[src/rtl/troca_contexto_pc_pkg.sv]
// Shared parameters, FSM encoding and helpers for the context-switch PC unit.
package troca_contexto_pc_pkg;

  localparam int TAM_BLOCO = 200;
  localparam int NUM_PROC  = 4;
  localparam int PC_W      = 11;
  localparam int PROC_W    = 2;

  typedef enum logic [1:0] {
    OCIOSO  = 2'd0,
    SALVA   = 2'd1,
    CARREGA = 2'd2,
    CONCLUI = 2'd3
  } estado_t;

  // Out-of-range process ids fall back to process 0.
  function automatic logic [PROC_W-1:0] saneia_proc(input logic [PROC_W-1:0] p);
    logic [31:0] p_ext;
    p_ext = 32'(p);
    return (p_ext >= 32'(NUM_PROC)) ? '0 : p;
  endfunction

endpackage

[src/rtl/troca_contexto_pc_if.sv]
// Scheduler <-> context-switch unit signal bundle.
interface troca_contexto_pc_if;
  import troca_contexto_pc_pkg::*;

  logic              troca_req;
  logic [PROC_W-1:0] proc_prox;
  logic [PC_W-1:0]   pc_fisico_atual;
  logic              troca_ack;
  logic [PC_W-1:0]   pc_fisico_novo;
  logic [PROC_W-1:0] processo_atual;
  logic              erro_limite;

  modport master (
    output troca_req, proc_prox, pc_fisico_atual,
    input  troca_ack, pc_fisico_novo, processo_atual, erro_limite
  );

  modport slave (
    input  troca_req, proc_prox, pc_fisico_atual,
    output troca_ack, pc_fisico_novo, processo_atual, erro_limite
  );
endinterface

[src/rtl/troca_contexto_pc_calculo_base_processo.sv]
// Block base of a process plus physical->logical and logical->physical mapping.
module calculo_base_processo
  import troca_contexto_pc_pkg::*;
(
  input  logic [PROC_W-1:0] proc,
  input  logic [PC_W-1:0]   pc_fisico,
  input  logic [PC_W-1:0]   pc_logico,
  output logic [PC_W-1:0]   logico,
  output logic [PC_W-1:0]   fisico,
  output logic              fora_limite
);
  logic [PC_W-1:0] base;

  always_comb begin
    base        = PC_W'(PC_W'(proc) * PC_W'(TAM_BLOCO));
    logico      = pc_fisico - base;
    fisico      = pc_logico + base;
    fora_limite = (pc_fisico < base) || (logico >= PC_W'(TAM_BLOCO));
  end
endmodule

[src/rtl/troca_contexto_pc.sv]
// Context-switch PC unit: saves outgoing logical PC, reloads/relocates incoming one.
// Optional switch counter output num_trocas enabled by macro CONTADOR_TROCAS_EN.
module troca_contexto_pc
  import troca_contexto_pc_pkg::*;
(
  input  logic                clock,
  input  logic                reset,
  troca_contexto_pc_if.slave  bus
`ifdef CONTADOR_TROCAS_EN
  ,
  output logic [15:0]         num_trocas
`endif
);
  estado_t           estado, estado_prox;
  logic [PC_W-1:0]   pc_lat;
  logic [PROC_W-1:0] proc_lat;
  logic [PC_W-1:0]   tabela [NUM_PROC];
  logic [PROC_W-1:0] proc_atual;
  logic [PC_W-1:0]   pc_novo;
  logic              ack;
  logic              erro;

  logic [PROC_W-1:0] proc_sel;
  logic [PC_W-1:0]   logico, fisico;
  logic              fora;

  // One mapper is shared: SALVA maps the outgoing process, CARREGA the incoming one.
  always_comb proc_sel = (estado == SALVA) ? proc_atual : proc_lat;

  calculo_base_processo u_calc (
    .proc        (proc_sel),
    .pc_fisico   (pc_lat),
    .pc_logico   (tabela[proc_lat]),
    .logico      (logico),
    .fisico      (fisico),
    .fora_limite (fora)
  );

  always_ff @(posedge clock) begin
    if (reset) estado <= OCIOSO;
    else       estado <= estado_prox;
  end

  always_comb begin
    estado_prox = estado;
    case (estado)
      OCIOSO:  if (bus.troca_req) estado_prox = SALVA;
      SALVA:   estado_prox = CARREGA;
      CARREGA: estado_prox = CONCLUI;
      CONCLUI: estado_prox = OCIOSO;
      default: estado_prox = OCIOSO;
    endcase
  end

  always_ff @(posedge clock) begin
    if (reset) begin
      pc_lat     <= '0;
      proc_lat   <= '0;
      proc_atual <= '0;
      pc_novo    <= '0;
      ack        <= 1'b0;
      erro       <= 1'b0;
      for (int i = 0; i < NUM_PROC; i++) tabela[i] <= '0;
    end else begin
      ack <= 1'b0;
      case (estado)
        OCIOSO: if (bus.troca_req) begin
          pc_lat   <= bus.pc_fisico_atual;
          proc_lat <= saneia_proc(bus.proc_prox);
          erro     <= 1'b0;
        end
        SALVA: begin
          tabela[proc_atual] <= fora ? '0 : logico;
          if (fora) erro <= 1'b1;
        end
        CARREGA: pc_novo <= fisico;
        CONCLUI: begin
          proc_atual <= proc_lat;
          ack        <= 1'b1;
        end
        default: ;
      endcase
    end
  end

`ifdef CONTADOR_TROCAS_EN
  logic [15:0] contador;
  always_ff @(posedge clock) begin
    if (reset)                                         contador <= '0;
    else if (estado == CONCLUI && contador != 16'hFFFF) contador <= contador + 16'd1;
  end
  assign num_trocas = contador;
`endif

  assign bus.troca_ack      = ack;
  assign bus.pc_fisico_novo = pc_novo;
  assign bus.processo_atual = proc_atual;
  assign bus.erro_limite    = erro;
endmodule
[src/flat_wrapper.sv]
// flat-port wrapper written by rule: the top's interface ports become plain ports
module troca_contexto_pc_flat import troca_contexto_pc_pkg::*;
  (clock, reset, bus_troca_req, bus_proc_prox, bus_pc_fisico_atual, bus_troca_ack, bus_pc_fisico_novo, bus_processo_atual, bus_erro_limite);
  troca_contexto_pc_if bus_i ();
  input  logic clock;
  input  logic reset;
  input wire logic [$bits(bus_i.troca_req)-1:0] bus_troca_req;
  input wire logic [$bits(bus_i.proc_prox)-1:0] bus_proc_prox;
  input wire logic [$bits(bus_i.pc_fisico_atual)-1:0] bus_pc_fisico_atual;
  output wire logic [$bits(bus_i.troca_ack)-1:0] bus_troca_ack;
  output wire logic [$bits(bus_i.pc_fisico_novo)-1:0] bus_pc_fisico_novo;
  output wire logic [$bits(bus_i.processo_atual)-1:0] bus_processo_atual;
  output wire logic [$bits(bus_i.erro_limite)-1:0] bus_erro_limite;
  assign bus_i.troca_req = bus_troca_req;
  assign bus_i.proc_prox = bus_proc_prox;
  assign bus_i.pc_fisico_atual = bus_pc_fisico_atual;
  assign bus_troca_ack = bus_i.troca_ack;
  assign bus_pc_fisico_novo = bus_i.pc_fisico_novo;
  assign bus_processo_atual = bus_i.processo_atual;
  assign bus_erro_limite = bus_i.erro_limite;
  troca_contexto_pc u_core (.clock(clock), .reset(reset), .bus(bus_i));
endmodule
[config.mk]
export PLATFORM = asap7
export DESIGN_NAME = troca_contexto_pc_flat
export DESIGN_NICKNAME = d
export VERILOG_FILES = /design/src/rtl/troca_contexto_pc_pkg.sv /design/src/rtl/troca_contexto_pc_if.sv /design/src/rtl/troca_contexto_pc_calculo_base_processo.sv /design/src/rtl/troca_contexto_pc.sv /design/src/flat_wrapper.sv
export SDC_FILE = /design/constraint.sdc
export NUM_CORES = 1
export LEC_CHECK = 0
export ABC_AREA = 1
export BUFFER_PORTS_ARGS = -buffer_cell BUFx4_ASAP7_75t_R
export CORE_ASPECT_RATIO = 0.6
export CORE_MARGIN = 1
export CORE_UTILIZATION = 40
export CORNER = TC
export DETAILED_ROUTE_END_ITERATION = 6
export GPL_ROUTABILITY_DRIVEN = 0
export PLACE_DENSITY = 0.57
export SETUP_SLACK_MARGIN = 30.0
export SLEW_MARGIN = 40
export SYNTH_ARGS = -nofsm -noshare
export SYNTH_HDL_FRONTEND = slang
export SYNTH_HIERARCHICAL = 1
export SYNTH_MINIMUM_KEEP_SIZE = 0
export SYNTH_SLANG_ARGS = --single-unit
[constraint.sdc]
# times in ps, capacitances in fF
create_clock -name clock -period 1070 [get_ports clock]
set_input_delay 107 -clock clock [delete_from_list [all_inputs] [get_ports clock]]
set_output_delay 107 -clock clock [all_outputs]
set_load 3 [all_outputs]
[asap7_excerpts/config.mk]
# Excerpt of asap7/config.mk
# A value set with ?= is a default, which the design's own settings replace.
export DONT_USE_CELLS          = *x1p*_ASAP7* *xp*_ASAP7*
export DONT_USE_CELLS          += SDF* ICG*
export MIN_ROUTING_LAYER       ?= M2
export MIN_CLK_ROUTING_LAYER   ?= M4
export MAX_ROUTING_LAYER       ?= M7
[asap7_excerpts/tech.lef]
# Excerpt of asap7/lef/asap7_tech_1x_201209.lef
LAYER M1
  TYPE ROUTING ;
  DIRECTION VERTICAL ;
  PITCH 0.036 ;
  WIDTH 0.018 ;
END M1
LAYER M2
  TYPE ROUTING ;
  DIRECTION HORIZONTAL ;
  WIDTH 0.018 ;
  PITCH 0.045 0.036 ;
END M2
LAYER M3
  TYPE ROUTING ;
  DIRECTION VERTICAL ;
  PITCH 0.036 ;
  WIDTH 0.018 ;
END M3
LAYER M4
  TYPE ROUTING ;
  DIRECTION HORIZONTAL ;
  PITCH 0.048 ;
  WIDTH 0.024 ;
END M4
LAYER M5
  TYPE ROUTING ;
  DIRECTION VERTICAL ;
  PITCH 0.048 ;
  WIDTH 0.024 ;
END M5
LAYER M6
  TYPE ROUTING ;
  DIRECTION HORIZONTAL ;
  PITCH 0.064 ;
  WIDTH 0.032 ;
END M6
LAYER M7
  TYPE ROUTING ;
  DIRECTION VERTICAL ;
  PITCH 0.064 ;
  WIDTH 0.032 ;
  TYPE ROUTING ;
  DIRECTION VERTICAL ;
END M7
# Excerpt of asap7/lef/asap7sc7p5t_28_R_1x_220121a.lef
SITE asap7sc7p5t
  CLASS CORE ;
  SIZE 0.054 BY 0.270 ;
END asap7sc7p5t
[asap7_excerpts/setRC.tcl]
# Excerpt of asap7/setRC.tcl
# Resistance in kohm and capacitance in fF, per um of wire. Final timing uses extracted values instead.
set_layer_rc -layer M2 -resistance 4.62311E-02 -capacitance 1.84542E-01
set_layer_rc -layer M3 -resistance 3.63251E-02 -capacitance 1.53955E-01
set_layer_rc -layer M4 -resistance 2.03083E-02 -capacitance 1.89434E-01
set_layer_rc -layer M5 -resistance 1.93005E-02 -capacitance 1.71593E-01
set_layer_rc -layer M6 -resistance 1.18619E-02 -capacitance 1.76146E-01
set_layer_rc -layer M7 -resistance 1.25311E-02 -capacitance 1.47030E-01
set_wire_rc -signal -resistance 3.23151E-02 -capacitance 1.73323E-01
set_wire_rc -clock -resistance 5.13971E-02 -capacitance 1.44549E-01
[asap7_excerpts/cells.lib]
/* An excerpt, not the whole library; the values are those that the flow read. It holds, for a
   selection of cell families, the type with the most instances after synthesis of the first run. It
   also covers part of the worst setup path after layout of the first run. Delay tables are given
   for some arcs of that path, cut to the rows and columns near its slews and loads. Of an arc's
   conditions, only those that set its delay on the path are kept. Units and nominal conditions, the
   same in each file, are given once. Everything else is left out. */
/* asap7/lib/NLDM/asap7sc7p5t_INVBUF_RVT_TT_nldm_220122.lib.gz */
library (asap7sc7p5t_INVBUF_RVT_TT_nldm_211120) {
  delay_model : table_lookup;
  capacitive_load_unit (1,ff);
  leakage_power_unit : "1pW";
  time_unit : "1ps";
  voltage_unit : "1V";
  nom_temperature : 25;
  nom_voltage : 0.7;
  operating_conditions (PVT_0P7V_25C) {
    process : 1;
    temperature : 25;
    voltage : 0.7;
  }
  cell (INVx1_ASAP7_75t_R) {
    area : 0.04374;
    leakage_power () {
      value : 51.1588;
    }
    pin (Y) {
      direction : output;
      function : "!A";
      max_capacitance : 46.08;
    }
    pin (A) {
      direction : input;
      capacitance : 0.619928;
      rise_capacitance : 0.619928;
      fall_capacitance : 0.619647;
    }
  }
}
/* asap7/lib/NLDM/asap7sc7p5t_OA_RVT_TT_nldm_211120.lib.gz */
library (asap7sc7p5t_OA_RVT_TT_nldm_211120) {
  lu_table_template (delay_template_7x7_x1) {
    variable_1 : input_net_transition;
    variable_2 : total_output_net_capacitance;
  }
  cell (OA21x2_ASAP7_75t_R) {
    area : 0.10206;
    pin (Y) {
      direction : output;
      function : "(A1 * B) + (A2 * B)";
      max_capacitance : 92.16;
      timing () {
        related_pin : "B";
        timing_sense : positive_unate;
        timing_type : combinational;
        when : "(A1 * !A2)";
        cell_rise (delay_template_7x7_x1) {
          index_1 ("20, 40, 80");
          index_2 ("5.76, 11.52");
          values ( \
            "35.2839, 47.0827", \
            "39.4472, 51.2875", \
            "45.718, 57.6294" \
          );
        }
      }
    }
    pin (A1) {
      direction : input;
      capacitance : 0.554684;
      rise_capacitance : 0.547145;
      fall_capacitance : 0.554684;
    }
    pin (A2) {
      direction : input;
      capacitance : 0.584891;
      rise_capacitance : 0.583924;
      fall_capacitance : 0.584891;
    }
    pin (B) {
      direction : input;
      capacitance : 0.572654;
      rise_capacitance : 0.572654;
      fall_capacitance : 0.565111;
    }
  }
}
/* asap7/lib/NLDM/asap7sc7p5t_SEQ_RVT_TT_nldm_220123.lib */
library (asap7sc7p5t_SEQ_RVT_TT_nldm_220123) {
  lu_table_template (delay_template_7x7) {
    variable_1 : input_net_transition;
    variable_2 : total_output_net_capacitance;
  }
  cell (DFFHQNx1_ASAP7_75t_R) {
    area : 0.2916;
    leakage_power () {
      value : 229.737;
    }
    pin (QN) {
      direction : output;
      function : "IQN";
      max_capacitance : 46.08;
      timing () {
        related_pin : "CLK";
        timing_sense : non_unate;
        timing_type : rising_edge;
        cell_rise (delay_template_7x7) {
          index_1 ("10, 20, 40");
          index_2 ("5.76, 11.52, 23.04");
          values ( \
            "74.7336, 98.3684, 144.016", \
            "77.9935, 101.628, 147.28", \
            "83.3979, 107.046, 152.682" \
          );
        }
      }
    }
    pin (CLK) {
      direction : input;
      capacitance : 0.474736;
      rise_capacitance : 0.474467;
      fall_capacitance : 0.474736;
    }
    pin (D) {
      direction : input;
      capacitance : 0.558822;
      rise_capacitance : 0.558822;
      fall_capacitance : 0.555706;
    }
    ff (IQN,IQNN) {
      clocked_on : "CLK";
      next_state : "!D";
    }
  }
}
/* asap7/lib/NLDM/asap7sc7p5t_SIMPLE_RVT_TT_nldm_211120.lib.gz */
library (asap7sc7p5t_SIMPLE_RVT_TT_nldm_211120) {
  lu_table_template (delay_template_7x7_x1) {
    variable_1 : input_net_transition;
    variable_2 : total_output_net_capacitance;
  }
  cell (FAx1_ASAP7_75t_R) {
    area : 0.20412;
    pin (CON) {
      direction : output;
      function : "(!A * !B) + (!A * !CI) + (!B * !CI)";
      max_capacitance : 46.08;
      timing () {
        related_pin : "CI";
        timing_sense : negative_unate;
        timing_type : combinational;
        when : "(A * !B)";
        cell_fall (delay_template_7x7_x1) {
          index_1 ("20, 40");
          index_2 ("1.44, 2.88");
          values ( \
            "23.1991, 31.6901", \
            "29.6789, 38.1638" \
          );
        }
      }
    }
    pin (SN) {
      direction : output;
      function : "(A * B * !CI) + (A * !B * CI) + (!A * B * CI) + (!A * !B * !CI)";
      max_capacitance : 46.08;
    }
    pin (A) {
      direction : input;
      capacitance : 1.82696;
      rise_capacitance : 1.82329;
      fall_capacitance : 1.82696;
    }
    pin (B) {
      direction : input;
      capacitance : 1.99671;
      rise_capacitance : 1.99586;
      fall_capacitance : 1.99671;
    }
    pin (CI) {
      direction : input;
      capacitance : 1.49446;
      rise_capacitance : 1.4923;
      fall_capacitance : 1.49446;
    }
  }
  cell (NAND2x1_ASAP7_75t_R) {
    area : 0.08748;
    leakage_power () {
      value : 91.2355;
    }
    pin (Y) {
      direction : output;
      function : "(!A) + (!B)";
      max_capacitance : 46.08;
    }
    pin (A) {
      direction : input;
      capacitance : 0.990183;
      rise_capacitance : 0.990183;
      fall_capacitance : 0.953971;
    }
    pin (B) {
      direction : input;
      capacitance : 0.990331;
      rise_capacitance : 0.988843;
      fall_capacitance : 0.990331;
    }
  }
  cell (NAND3x2_ASAP7_75t_R) {
    area : 0.2916;
    pin (Y) {
      direction : output;
      function : "(!A) + (!B) + (!C)";
      max_capacitance : 92.16;
      timing () {
        related_pin : "A";
        timing_sense : negative_unate;
        timing_type : combinational;
        cell_rise (delay_template_7x7_x1) {
          index_1 ("40, 80, 160");
          index_2 ("1.44, 2.88, 5.76");
          values ( \
            "19.9792, 24.3837, 31.6093", \
            "27.0679, 33.1407, 42.8769", \
            "37.7032, 45.8685, 59.0778" \
          );
        }
      }
    }
    pin (A) {
      direction : input;
      capacitance : 2.64384;
      rise_capacitance : 2.63564;
      fall_capacitance : 2.64384;
    }
    pin (B) {
      direction : input;
      capacitance : 2.58437;
      rise_capacitance : 2.58437;
      fall_capacitance : 2.48256;
    }
    pin (C) {
      direction : input;
      capacitance : 2.38467;
      rise_capacitance : 2.38467;
      fall_capacitance : 2.26772;
    }
  }
  cell (NOR2x2_ASAP7_75t_R) {
    area : 0.1458;
    pin (Y) {
      direction : output;
      function : "(!A * !B)";
      max_capacitance : 92.16;
      timing () {
        related_pin : "A";
        timing_sense : negative_unate;
        timing_type : combinational;
        cell_fall (delay_template_7x7_x1) {
          index_1 ("10, 20, 40, 80");
          index_2 ("1.44, 2.88, 5.76, 11.52");
          values ( \
            "10.4477, 12.9059, 17.7242, 27.2258", \
            "13.5865, 16.426, 21.2654, 30.7164", \
            "18.053, 21.9103, 27.9938, 37.7915", \
            "24.284, 29.2631, 37.7358, 50.7992" \
          );
        }
      }
    }
    pin (A) {
      direction : input;
      capacitance : 1.93079;
      rise_capacitance : 1.86264;
      fall_capacitance : 1.93079;
    }
    pin (B) {
      direction : input;
      capacitance : 2.05083;
      rise_capacitance : 2.05083;
      fall_capacitance : 2.04352;
    }
  }
  cell (XOR2x2_ASAP7_75t_R) {
    area : 0.16038;
    pin (Y) {
      direction : output;
      function : "(A * !B) + (!A * B)";
      max_capacitance : 92.16;
      timing () {
        related_pin : "A";
        timing_sense : negative_unate;
        timing_type : combinational;
        when : "B";
        cell_rise (delay_template_7x7_x1) {
          index_1 ("10, 20, 40");
          index_2 ("2.88, 5.76, 11.52");
          values ( \
            "37.603, 44.1245, 56.008", \
            "40.8184, 47.3287, 59.2474", \
            "46.0374, 52.5525, 64.4496" \
          );
        }
      }
    }
    pin (A) {
      direction : input;
      capacitance : 0.920837;
      rise_capacitance : 0.839147;
      fall_capacitance : 0.920837;
    }
    pin (B) {
      direction : input;
      capacitance : 0.972031;
      rise_capacitance : 0.972031;
      fall_capacitance : 0.964337;
    }
  }
}
======== Yosys cells after proc, flatten, opt, wreduce, memory -nomap -nowiden ========
Memory sizes are Yosys's and may differ from the RTL's. A register that Yosys moved wholly into a read port is not among the register bits.
Index checks and enable logic that the tools add are counted.
word-level totals
  input bits .............................. 16
  word-level logic and storage cells ...... 42
  bits in registers ....................... 30
  output and inout port bits .............. 15
  memories kept ........................... 1
  RAM bits ................................ 44
operators by class
  magnitude comparators ................... 2
  reduce and logical (&&, ||, !) cells .... 6
  $add $sub $neg .......................... 2
  multiplexer cells ....................... 18
  multipliers ............................. 1
  equality and inequality tests ........... 5
memory list
  name           words  width  read ports  clocked after memory_dff  wr ports  RTL line                 RTL
  u_core.tabela  4      11     1           1                         4         troca_contexto_pc.sv:17  logic [PC_W-1:0] tabela [NUM_PROC];
operators with widths
  kind                 number
  $mux 11              2
  $add 11x10->11       1
  $ge 11x8->1 const B  1
  $lt 11x10->1         1
  $reduce_or 11->1     1
  $sub 11x10->11       1
  $mux 2               5
  $mux 1               9
  $pmux 2 s4           1
  $mul 2x5->7 const B  1
  $eq 2x2->1 const B   2
  $reduce_and 3->1     1
  $eq 2x1->1 const B   1
  $logic_not 2->1      1
  $ne 2x1->1 const B   1
  $ne 2x2->1 const B   1
  $pmux 1 s2           1
  $reduce_and 2->1     1
  $reduce_bool 2->1    1
  $logic_or 1x1->1     1

======== Depth between registers and ports, before layout ========
Gate-level depths: netlist of the first run.
  word-level depth ........................ 8
  depth in mapped cells ................... 22
  mapped depth without buffers ............ 19

======== Hierarchy ========
Netlist of the first run, hierarchy kept.
modules (own cells, without submodules)
  module                 sequential area each (um2)  times used  cells each  area each (um2)
  troca_contexto_pc      22.162                      1           457         56.133
  calculo_base_processo  0.000                       1           100         10.687

======== Least setup slack after synthesis of the first run ========
No wires, ideal clock.
  path type ............................... reg-to-reg
  start point ............................. register u_core.estado[1]
  end point ............................... memory u_core.tabela[3][0]
  slack ................................... 556.6 ps
  data required time ...................... 1049.4 ps
  stages on the path, launching flop included .. 23
  clock period less this slack ............ 513.4 ps
  setup time .............................. 20.6 ps
  path buffers ............................ 3
  arrival ................................. 492.7 ps
  cell sequence ........................... DFFHQNx1 > BUFx12f > INVx11 > NOR2x2 > OA21x2 > BUFx6f > INVx3 > NOR2x1 > FAx1 > NOR2x1 > INVx1 > OA21x2 > XOR2x2 > NAND2x2 > OAI21x1 > NOR2x2 > NAND2x2 > INVx1 > BUFx2 > NAND2x1 > NOR2x2 > OAI21x1 > NAND2x1
RTL lines
  item                      RTL line                 RTL
  start: declaration        troca_contexto_pc.sv:14  estado_t estado, estado_prox;
  start signal: assignment  troca_contexto_pc.sv:41  else estado <= estado_prox;
  end: declaration          troca_contexto_pc.sv:17

======== Use of the excerpt's cells after synthesis of the first run ========
instances and area
  cell                           number  total area (um2)
  NAND2x1                        134     11.722
  INVx1                          79      3.455
  DFFHQNx1                       76      22.162
  XOR2x2                         15      2.406
  NOR2x2                         11      1.604
  OA21x2                         5       0.510
  FAx1                           2       0.408
  NAND3x2                        1       0.292
  types not in the excerpt (27)  234     24.261
  total                          557     66.820

======== Cell delays on the worst setup path of the routed design of the first run ========
Extracted parasitics: loads include the wires, and delays are computed at the effective capacitance, not at the whole load.
start of the path
  path type ............................... reg-to-reg
  clock arrival at the launching flip-flop .. 64.2 ps
arcs
  cell      arc      transitions  input wire delay (ps)  input slew (ps)  load capacitance (fF)  cell delay (ps)
  DFFHQNx1  CLK->QN  rise->rise   0.0                    25.3             16.14                  120.3
  INVx3     A->Y     rise->fall   1.8                    155.7            13.00                  52.8
  NAND3x2   A->Y     fall->rise   1.4                    65.5             3.11                   30.6
  OA21x2    B->Y     rise->rise   0.2                    50.4             11.00                  51.1
  INVx3     A->Y     rise->fall   1.7                    56.3             6.85                   24.2
  NOR2x1    B->Y     fall->rise   0.7                    29.3             1.61                   18.7
  FAx1      CI->CON  rise->fall   0.1                    23.2             2.15                   28.4
  NOR2x1    B->Y     fall->rise   0.2                    53.3             1.82                   24.5
  INVx1     A->Y     rise->fall   0.1                    30.7             1.61                   16.4
  OA21x2    A1->Y    fall->fall   0.1                    18.4             2.38                   29.4
  NAND2x1   B->Y     fall->rise   0.3                    15.1             1.03                   13.1
  OAI21x1   A2->Y    rise->fall   0.1                    18.1             1.10                   11.9
  XOR2x2    A->Y     fall->rise   0.1                    15.1             2.99                   39.4
  NOR2x2    A->Y     rise->fall   0.2                    19.5             2.08                   14.6
  NAND2x2   B->Y     fall->rise   0.2                    15.6             0.75                   10.5
  INVx1     A->Y     rise->fall   0.1                    16.3             14.11                  52.6
  NAND2x1   B->Y     fall->rise   1.4                    103.8            1.91                   37.7
  NOR2x2    A->Y     rise->fall   0.1                    42.3             5.66                   27.7
  NAND2x1   B->Y     fall->rise   1.3                    47.7             1.45                   24.1
  OAI21x1   B->Y     rise->fall   0.2                    40.6             0.66                   15.8
at the end point
  arrival ................................. 718.3 ps
  data required time ...................... 1127.8 ps
  slack ................................... 409.5 ps

==> impl_results.rst, run 1 <==
.. list-table::
   :header-rows: 1

   * - Metric
     - Value
   * - Result of the run
     - finished clean
   * - Maximum fanout along the worst path
     - 18
   * - Count of synthesis-stage warnings from yosys
     - 34
   * - Final WL
     - approximately 1.3 mm
   * - Max-slew violation count
     - 0
   * - CTS H-tree depth
     - 3
   * - Area overhead of the layout relative to synthesis
     - 5.83%
   * - Total placed cells including tap cells
     - 623
   * - Sw Pwr
     - slightly above 0.00007 W
   * - Worst Tran Pin Value
     - 178 ps
   * - Multi-input gate area in the final layout
     - 36.8 µm²
   * - CTS clock-pin slew for the worst setup and hold paths
     - between 20 and 30 ps
   * - Number of hold-slack violations in the final timing report
     - 0
   * - FF+latch area
     - around 22 µm²
   * - Commonest non-fill, non-tap cell in the layout
     - NAND2x1_ASAP7_75t_R
   * - Average via count per standard cell
     - between 6 and 7
   * - HPWL after detailed placement
     - just under 1 mm
   * - Pwr per Cell Area
     - 3260 mW/mm²
   * - Portion of total power attributed to the clock network
     - 0.316
   * - Hold bufs inserted after CTS
     - 0
   * - Area enclosed by the die boundary
     - ~220 µm²
   * - Unrepaired setup endpoints after global routing
     - no
   * - Diode count
     - 0
   * - Violation count after the first detailed-route iteration
     - 63
   * - Routed vias
     - ~4,200
   * - Post-CTS setup-driven buffer insertion count
     - 0
   * - Die span in x
     - around 19 µm
   * - Top-level port count
     - 31
   * - First-pass GRT wire length
     - around 2.1 mm
   * - CTS tree
     - done
   * - Number of global-route vias before repair
     - between 3,000 and 4,000
   * - Mean post-synth cell area
     - roughly 0.12 µm²
   * - Highest-count cells in the layout ignoring fill and taps
     - NAND2x1_ASAP7_75t_R (134), INVx1_ASAP7_75t_R (79), DFFHQNx1_ASAP7_75t_R (76)
   * - Vertical die dimension
     - between 10 and 15 µm
   * - Final setup viols
     - 0
   * - Critical path data arrival time
     - 718 ps
   * - Clock Path Buffers
     - 2
   * - Post-detailed-route DRC marker count
     - 0
   * - Relative contribution of sequential cells to total power
     - 0.398
   * - Cell area after synthesis
     - ~67 µm²
   * - Number of detailed-route iterations in the first pass
     - 3
   * - Final min period
     - 661 ps
   * - Fmax
     - 1510 MHz
   * - Later-pin clock latency in the skew report
     - between 60 and 70 ps
   * - Kind of launch point of the worst setup path
     - register
   * - Combinational power share
     - 0.286
   * - Average wire length per cell after detail routing
     - 2.04 µm
   * - Instance count of the mapped netlist
     - 557
   * - Overall power
     - ~0.00023 W
   * - Overflow left after global routing
     - 0
   * - Number of distinct library cell variants in the gate-level netlist after synthesis
     - 35
   * - Number of inserted filler cells in the final layout
     - around 820
   * - CTS root buffer
     - BUFx4_ASAP7_75t_R
   * - Initial Util
     - 0.413
   * - Worst slew slack as a fraction of its limit
     - 0.445
   * - Wire length on M4
     - 132 µm
   * - Max-capacitance violation count
     - 0
   * - Switching share of total power
     - 0.316
   * - Setup_tns
     - 0 ps
   * - FF+latch count, synth
     - 76
   * - Core footprint
     - approximately 160 µm²
   * - CTS sink count
     - between 70 and 80
   * - Internal power of the cells
     - approximately 0.00016 W
   * - Worst setup EP type
     - register
   * - Final period util
     - 0.617
   * - Routed M2 length
     - approximately 630 µm
   * - Peak VDD IR
     - approximately 1200 µV
   * - Resized Gates After CTS
     - 0
   * - Number of I/O port buffers
     - 30
   * - Endpoint required time on the critical path
     - approximately 1100 ps
   * - Total routing resource utilization after global routing
     - 0.0734
   * - Setup clock skew after layout
     - approximately 4.2 ps
   * - DR WL M3
     - between 500 and 600 µm
   * - Num rows
     - 36
   * - Crit Path Class
     - register to register
   * - Mapped Nets
     - roughly 580
   * - Number of routed nets with antenna violations
     - 0
   * - Cell leakage power
     - between 60 and 70 nW
   * - Largest net degree at the start of global routing
     - 32
   * - Filler-free cell count of the finished design
     - between 600 and 700
   * - Worst Hold Class
     - register to register
   * - Final Net Count
     - 580
   * - Sequential element share of the synthesized area
     - 0.332
   * - Clock buffers created by TritonCTS
     - 9
   * - Fraction of layout cells with a size suffix above 1
     - 0.185
-- metal layers --
| metal | share of wire | global-route usage | vias up |
|---|---|---|---|
| M7 | 0 | 0 | - |
| M6 | 0 | 0 | 0 |
| M5 | 0.012 | 0.00945 | 0 |
| M4 | 0.10 | 0.0318 | 22 |
| M3 | 0.41 | 0.123 | 231 |
| M2 | 0.48 | 0.198 | 2249 |
| M1 | - | - | 1726 |
-- logic make-up after synthesis --
group,after synthesis,synth area share
and+or+nand+nor,200,0.284
adders and majority gates,5,0.0120
AOI/OAI and AO/OA,132,0.207
buffers and inverters,124,0.117
xor gates and xnor gates,20,0.0482
DFF,76,0.332
-- power groups by stage --
stage          combinational [W]  sequential, W  clock [W]
4_1_cts                0.0000666      0.0000918  0.0000733
3_5_place_dp           0.0000664      0.0000954          0
6_report               0.0000660      0.0000917  0.0000728
2_1_floorplan          0.0000617      0.0000938          0
3_3_place_gp           0.0000664      0.0000953          0
5_1_grt                0.0000697      0.0000921  0.0000754
-- flip-flops by register name, indices dropped and copies added, names as in the netlist, named ones only --
register / count
u_core/bus.pc_fisico_novo: 11
u_core/pc_lat: 11
u_core/bus.erro_limite: 1
u_core/estado: 2
u_core/tabela: 44
u_core/bus.troca_ack: 1
u_core/bus.processo_atual: 2
u_core/proc_lat: 2
-- cell usage after synthesis, drive strengths merged --
| cell | count | area share |
|---|---|---|
| OAI21 | 40 | 0.070 |
| NOR3 | 5 | 0.012 |
| AND2 | 5 | 0.0065 |
| MAJ | 3 | 0.0059 |
| AOI211 | 2 | 0.0052 |
| OR3 | 11 | 0.014 |
| AND3 | 14 | 0.019 |
| OA21 | 5 | 0.0076 |
| AOI21 | 22 | 0.038 |
| AO22 | 2 | 0.0039 |
| DFFHQN | 76 | 0.33 |
| NAND3 | 1 | 0.0044 |
| NAND2 | 138 | 0.18 |
| XNOR2 | 4 | 0.0096 |
| OA211 | 1 | 0.0017 |
| NOR2 | 26 | 0.044 |
| XOR2 | 16 | 0.039 |
| FA | 2 | 0.0061 |
| BUF | 37 | 0.056 |
| OAI22 | 2 | 0.0044 |
| AO21 | 58 | 0.076 |
| INV | 87 | 0.062 |
-- final timing paths --
kind	from	end	slack (ps)	cells past startpoint
max	u_core/estado[0]$_SDFFE_PP0P_	u_core/tabela[2][2]$_SDFFCE_PN0P_	409	19
min	u_core/tabela[2][4]$_SDFFCE_PN0P_	u_core/tabela[2][4]$_SDFFCE_PN0P_	51	1
max reg2reg	u_core/estado[0]$_SDFFE_PP0P_	u_core/tabela[2][2]$_SDFFCE_PN0P_	409	19
min reg2reg	u_core/tabela[2][4]$_SDFFCE_PN0P_	u_core/tabela[2][4]$_SDFFCE_PN0P_	51	1
-- metrics by stage --
step | hold slack, ps | util | setup WS (ps) | cell area [µm²]
2_1_floorplan | 50.2 | - | 557 | 66.8
3_3_place_gp | 51.4 | 0.423 | 426 | 68.4
3_5_place_dp | 51.8 | 0.423 | 414 | 68.4
4_1_cts | 51.7 | 0.437 | 411 | 70.7
5_1_grt | 53.5 | 0.437 | 377 | 70.7
6_report | 51.4 | 0.437 | 409 | 70.7
-- critical path, cell delays in order, from the launching register on --
cell and delay (ps):
DFFHQNx1_ASAP7_75t_R 120, INVx3_ASAP7_75t_R 53, NAND3x2_ASAP7_75t_R 31, OA21x2_ASAP7_75t_R 51
INVx3_ASAP7_75t_R 24, NOR2x1_ASAP7_75t_R 19, FAx1_ASAP7_75t_R 28, NOR2x1_ASAP7_75t_R 25
INVx1_ASAP7_75t_R 16, OA21x2_ASAP7_75t_R 29, NAND2x1_ASAP7_75t_R 13, OAI21x1_ASAP7_75t_R 12
XOR2x2_ASAP7_75t_R 39, NOR2x2_ASAP7_75t_R 15, NAND2x2_ASAP7_75t_R 10, INVx1_ASAP7_75t_R 53
NAND2x1_ASAP7_75t_R 38, NOR2x2_ASAP7_75t_R 28, NAND2x1_ASAP7_75t_R 24, OAI21x1_ASAP7_75t_R 16
-- area by class of cell --
cell class,count,area share
repair buffers,31,0.0445
well taps,72,0.0297
inverters,87,0.0584
clock buffers,16,0.0334
flip-flops and latches,76,0.313
multi-input cells,357,0.521
(Power assumes the default switching activity.)
==> run 2: changes to the inputs <==
- clock period: 1070 -> 630 ps (I/O delays scaled with it)
==> impl_results.rst, run 2 (synthesized netlist as in run 1, its figures left out) <==
.. list-table::
   :header-rows: 1

   * - Metric
     - Value
   * - Max-capacitance violation count
     - 0 (unchanged)
   * - Unrepaired setup endpoints after global routing
     - no
   * - Final Net Count
     - 586 (+1.0%)
   * - CTS sink count
     - 76 (unchanged)
   * - Highest-count cells in the layout ignoring fill and taps
     - NAND2x1_ASAP7_75t_R (134), INVx1_ASAP7_75t_R (78), DFFHQNx1_ASAP7_75t_R (75)
   * - Setup_tns
     - 0 ps (unchanged)
   * - Routed vias
     - 4,222 (-0.14%)
   * - Number of I/O port buffers
     - 30 (unchanged)
   * - Portion of total power attributed to the clock network
     - 0.342 (+0.026)
   * - Diode count
     - 0 (unchanged)
   * - Number of detailed-route iterations in the first pass
     - 3 (unchanged)
   * - Pwr per Cell Area
     - 5720 mW/mm² (+75%)
   * - Relative contribution of sequential cells to total power
     - 0.376 (-0.022)
   * - Area enclosed by the die boundary
     - 224 µm² (unchanged)
   * - Total placed cells including tap cells
     - 629 (+0.96%)
   * - Final min period
     - 543 ps (-117 ps)
   * - HPWL after detailed placement
     - 977 µm (+1.2%)
   * - First-pass GRT wire length
     - 2.06 mm (-0.72%)
   * - Register bank with the most flops
     - u_core/tabela
   * - Hold bufs inserted after CTS
     - 0 (unchanged)
   * - Largest net degree at the start of global routing
     - 32 (unchanged)
   * - Final WL
     - 1.32 mm (+1.3%)
   * - Kind of launch point of the worst setup path
     - register
   * - Cell leakage power
     - 61.7 nW (+2.7%)
   * - Worst Hold Class
     - primary input to register
   * - CTS clock-pin slew for the worst setup and hold paths
     - 26 ps (about the same)
   * - Standard cell with the maximum stage delay on the critical path
     - DFFHQNx1_ASAP7_75t_R
   * - CTS root buffer
     - BUFx4_ASAP7_75t_R
   * - Commonest non-fill, non-tap cell in the layout
     - NAND2x1_ASAP7_75t_R
   * - Internal power of the cells
     - 0.000282 W (+79%)
   * - Number of routed nets with antenna violations
     - 0 (unchanged)
   * - Setup clock skew after layout
     - 4.09 ps (-0.0645 ps)
   * - Endpoint required time on the critical path
     - 688 ps (-439 ps)
   * - Fmax
     - 1840 MHz (+22%)
   * - Final setup viols
     - 0 (unchanged)
   * - Number of hold-slack violations in the final timing report
     - 0 (unchanged)
   * - Filler-free cell count of the finished design
     - 645 (+0.94%)
   * - Violation count after the first detailed-route iteration
     - 63 (unchanged)
   * - Initial Util
     - 0.413 (unchanged)
   * - Post-detailed-route DRC marker count
     - 0 (unchanged)
   * - Resized Gates After CTS
     - 0 (unchanged)
   * - Average via count per standard cell
     - 6.55 (-1.1%)
   * - CTS H-tree depth
     - 3 (unchanged)
   * - Later-pin clock latency in the skew report
     - 64 ps (about the same)
   * - Vertical die dimension
     - 12.0 µm (unchanged)
   * - CP peak stage delay
     - 86 ps (-35 ps)
   * - Crit Path Class
     - register to register
   * - Cell repeated most along the worst path
     - NAND2x1_ASAP7_75t_R
   * - Peak VDD IR
     - 1840 µV (+58%)
   * - Number of flip-flops under the largest register name
     - 44 (unchanged)
   * - Post-CTS setup-driven buffer insertion count
     - 0 (unchanged)
   * - Result of the run
     - finished clean
   * - Worst path cell trace
     - INVx3 -> NAND2x1 -> AO21x1 -> BUFx3 -> NAND2x1 -> XOR2x2 -> NAND2x1 -> OAI21x1 -> OA21x2 -> NOR2x1 -> NAND2x2 -> INVx2 -> NAND2x1 -> NOR2x2 -> NAND2x1 -> OAI21x1
   * - Average wire length per cell after detail routing
     - 2.05 µm (+0.36%)
   * - Worst slew slack as a fraction of its limit
     - 0.533 (+0.0887)
   * - Clock Path Buffers
     - 2 (unchanged)
   * - Sw Pwr
     - 0.000128 W (+76%)
   * - Combinational power share
     - 0.282 (-0.004)
   * - Total routing resource utilization after global routing
     - 0.0738 (+0.000363)
   * - Number of global-route vias before repair
     - 3,944 (+1.9%)
   * - Fraction of layout cells with a size suffix above 1
     - 0.197 (+0.0120)
   * - Critical path data arrival time
     - 602 ps (-117 ps)
   * - Worst Tran Pin Value
     - 149 ps (-28.4 ps)
   * - Max-slew violation count
     - 0 (unchanged)
   * - Core footprint
     - 162 µm² (unchanged)
   * - Final period util
     - 0.862 (+0.245)
   * - Top-level port count
     - 31 (unchanged)
   * - CTS tree
     - done
   * - Clock buffers created by TritonCTS
     - 9 (unchanged)
   * - Area overhead of the layout relative to synthesis
     - 7.22%
   * - Overflow left after global routing
     - 0 (unchanged)
   * - Maximum fanout along the worst path
     - 15 (-3)
   * - Worst setup EP type
     - register
   * - Switching share of total power
     - 0.312 (-0.00333)
   * - Num rows
     - 36 (unchanged)
   * - Number of inserted filler cells in the final layout
     - 889 (+8.8%)
   * - Die span in x
     - 18.7 µm (unchanged)
==> run 2: cell count changes in the layout (fill, tap and decap cells not counted) <==
cell | before | now
INVx1_ASAP7_75t_R | 79 | 78
BUFx10_ASAP7_75t_R | 4 | 1
DFFHQNx2_ASAP7_75t_R | 0 | 1
BUFx3_ASAP7_75t_R | 1 | 7
BUFx24_ASAP7_75t_R | 1 | 3
INVx2_ASAP7_75t_R | 4 | 5
DFFHQNx1_ASAP7_75t_R | 76 | 75
INVx6_ASAP7_75t_R | 0 | 1
==> run 2: final cells by class <==
type	count	area, µm²	share of cell area
inverters	87	4.14	0.0578
multi-input cells	357	36.8	0.514
repair buffers	37	3.67	0.0513
clock inverters	1	0.117	0.00163
clock buffers	15	2.62	0.0366
flip-flops and latches	76	22.2	0.310
well taps	72	2.10	0.0293
==> run 2: metrics by stage <==
step	setup slack (ps)	area (µm²)	utilization	hold slack (ps)	total power (W)
floorplan	117	66.8	-	50.2	0.000264
global placement	47.0	68.9	0.426	51.2	0.000276
detailed placement	41.4	68.9	0.426	51.6	0.000276
CTS	41.0	71.6	0.443	22.5	0.000412
global route	60.4	71.6	0.443	20.3	0.000421
finish	86.8	71.6	0.443	24.6	0.000410
==> run 2: path summary, 6_finish.rpt <==
kind	from	cells past startpoint	end	slack, ps
hold reg to reg	u_core/tabela[2][6]$_SDFFCE_PN0P_	1	u_core/tabela[2][6]$_SDFFCE_PN0P_	51
hold / removal	bus_pc_fisico_atual[0]	3	u_core/pc_lat[0]$_SDFFE_PP0P_	25
setup reg to reg	u_core/estado[0]$_SDFFE_PP0P_	16	u_core/tabela[2][5]$_SDFFCE_PN0P_	87
setup / recovery	u_core/estado[0]$_SDFFE_PP0P_	16	u_core/tabela[2][5]$_SDFFCE_PN0P_	87
==> run 2: metal layers <==
metal / vias up / track usage / wire, µm
M1: 1738 / - / -
M2: 2277 / 0.197 / 643
M3: 183 / 0.128 / 559
M4: 24 / 0.0251 / 100
M5: 0 / 0.0118 / 19
M6: 0 / 0 / 0
M7: - / 0 / 0
==> run 2: critical path, delay by kind of cell, from the launching register on <==
| family | cells | cell delay (ps) |
|---|---|---|
| compound gates | 4 | 114 |
| buf+inv | 3 | 105 |
| flops | 1 | 86 |
| simple gates | 8 | 178 |
| xor+xnor | 1 | 46 |
==> run 2: power groups by stage <==
stage,clock network (W),logic [W],registers (W)
3_5_place_dp,0,0.000116,0.000160
6_report,0.000140,0.000115,0.000154
4_1_cts,0.000142,0.000116,0.000154
3_3_place_gp,0,0.000115,0.000160
2_1_floorplan,0,0.000105,0.000159
5_1_grt,0.000145,0.000121,0.000155
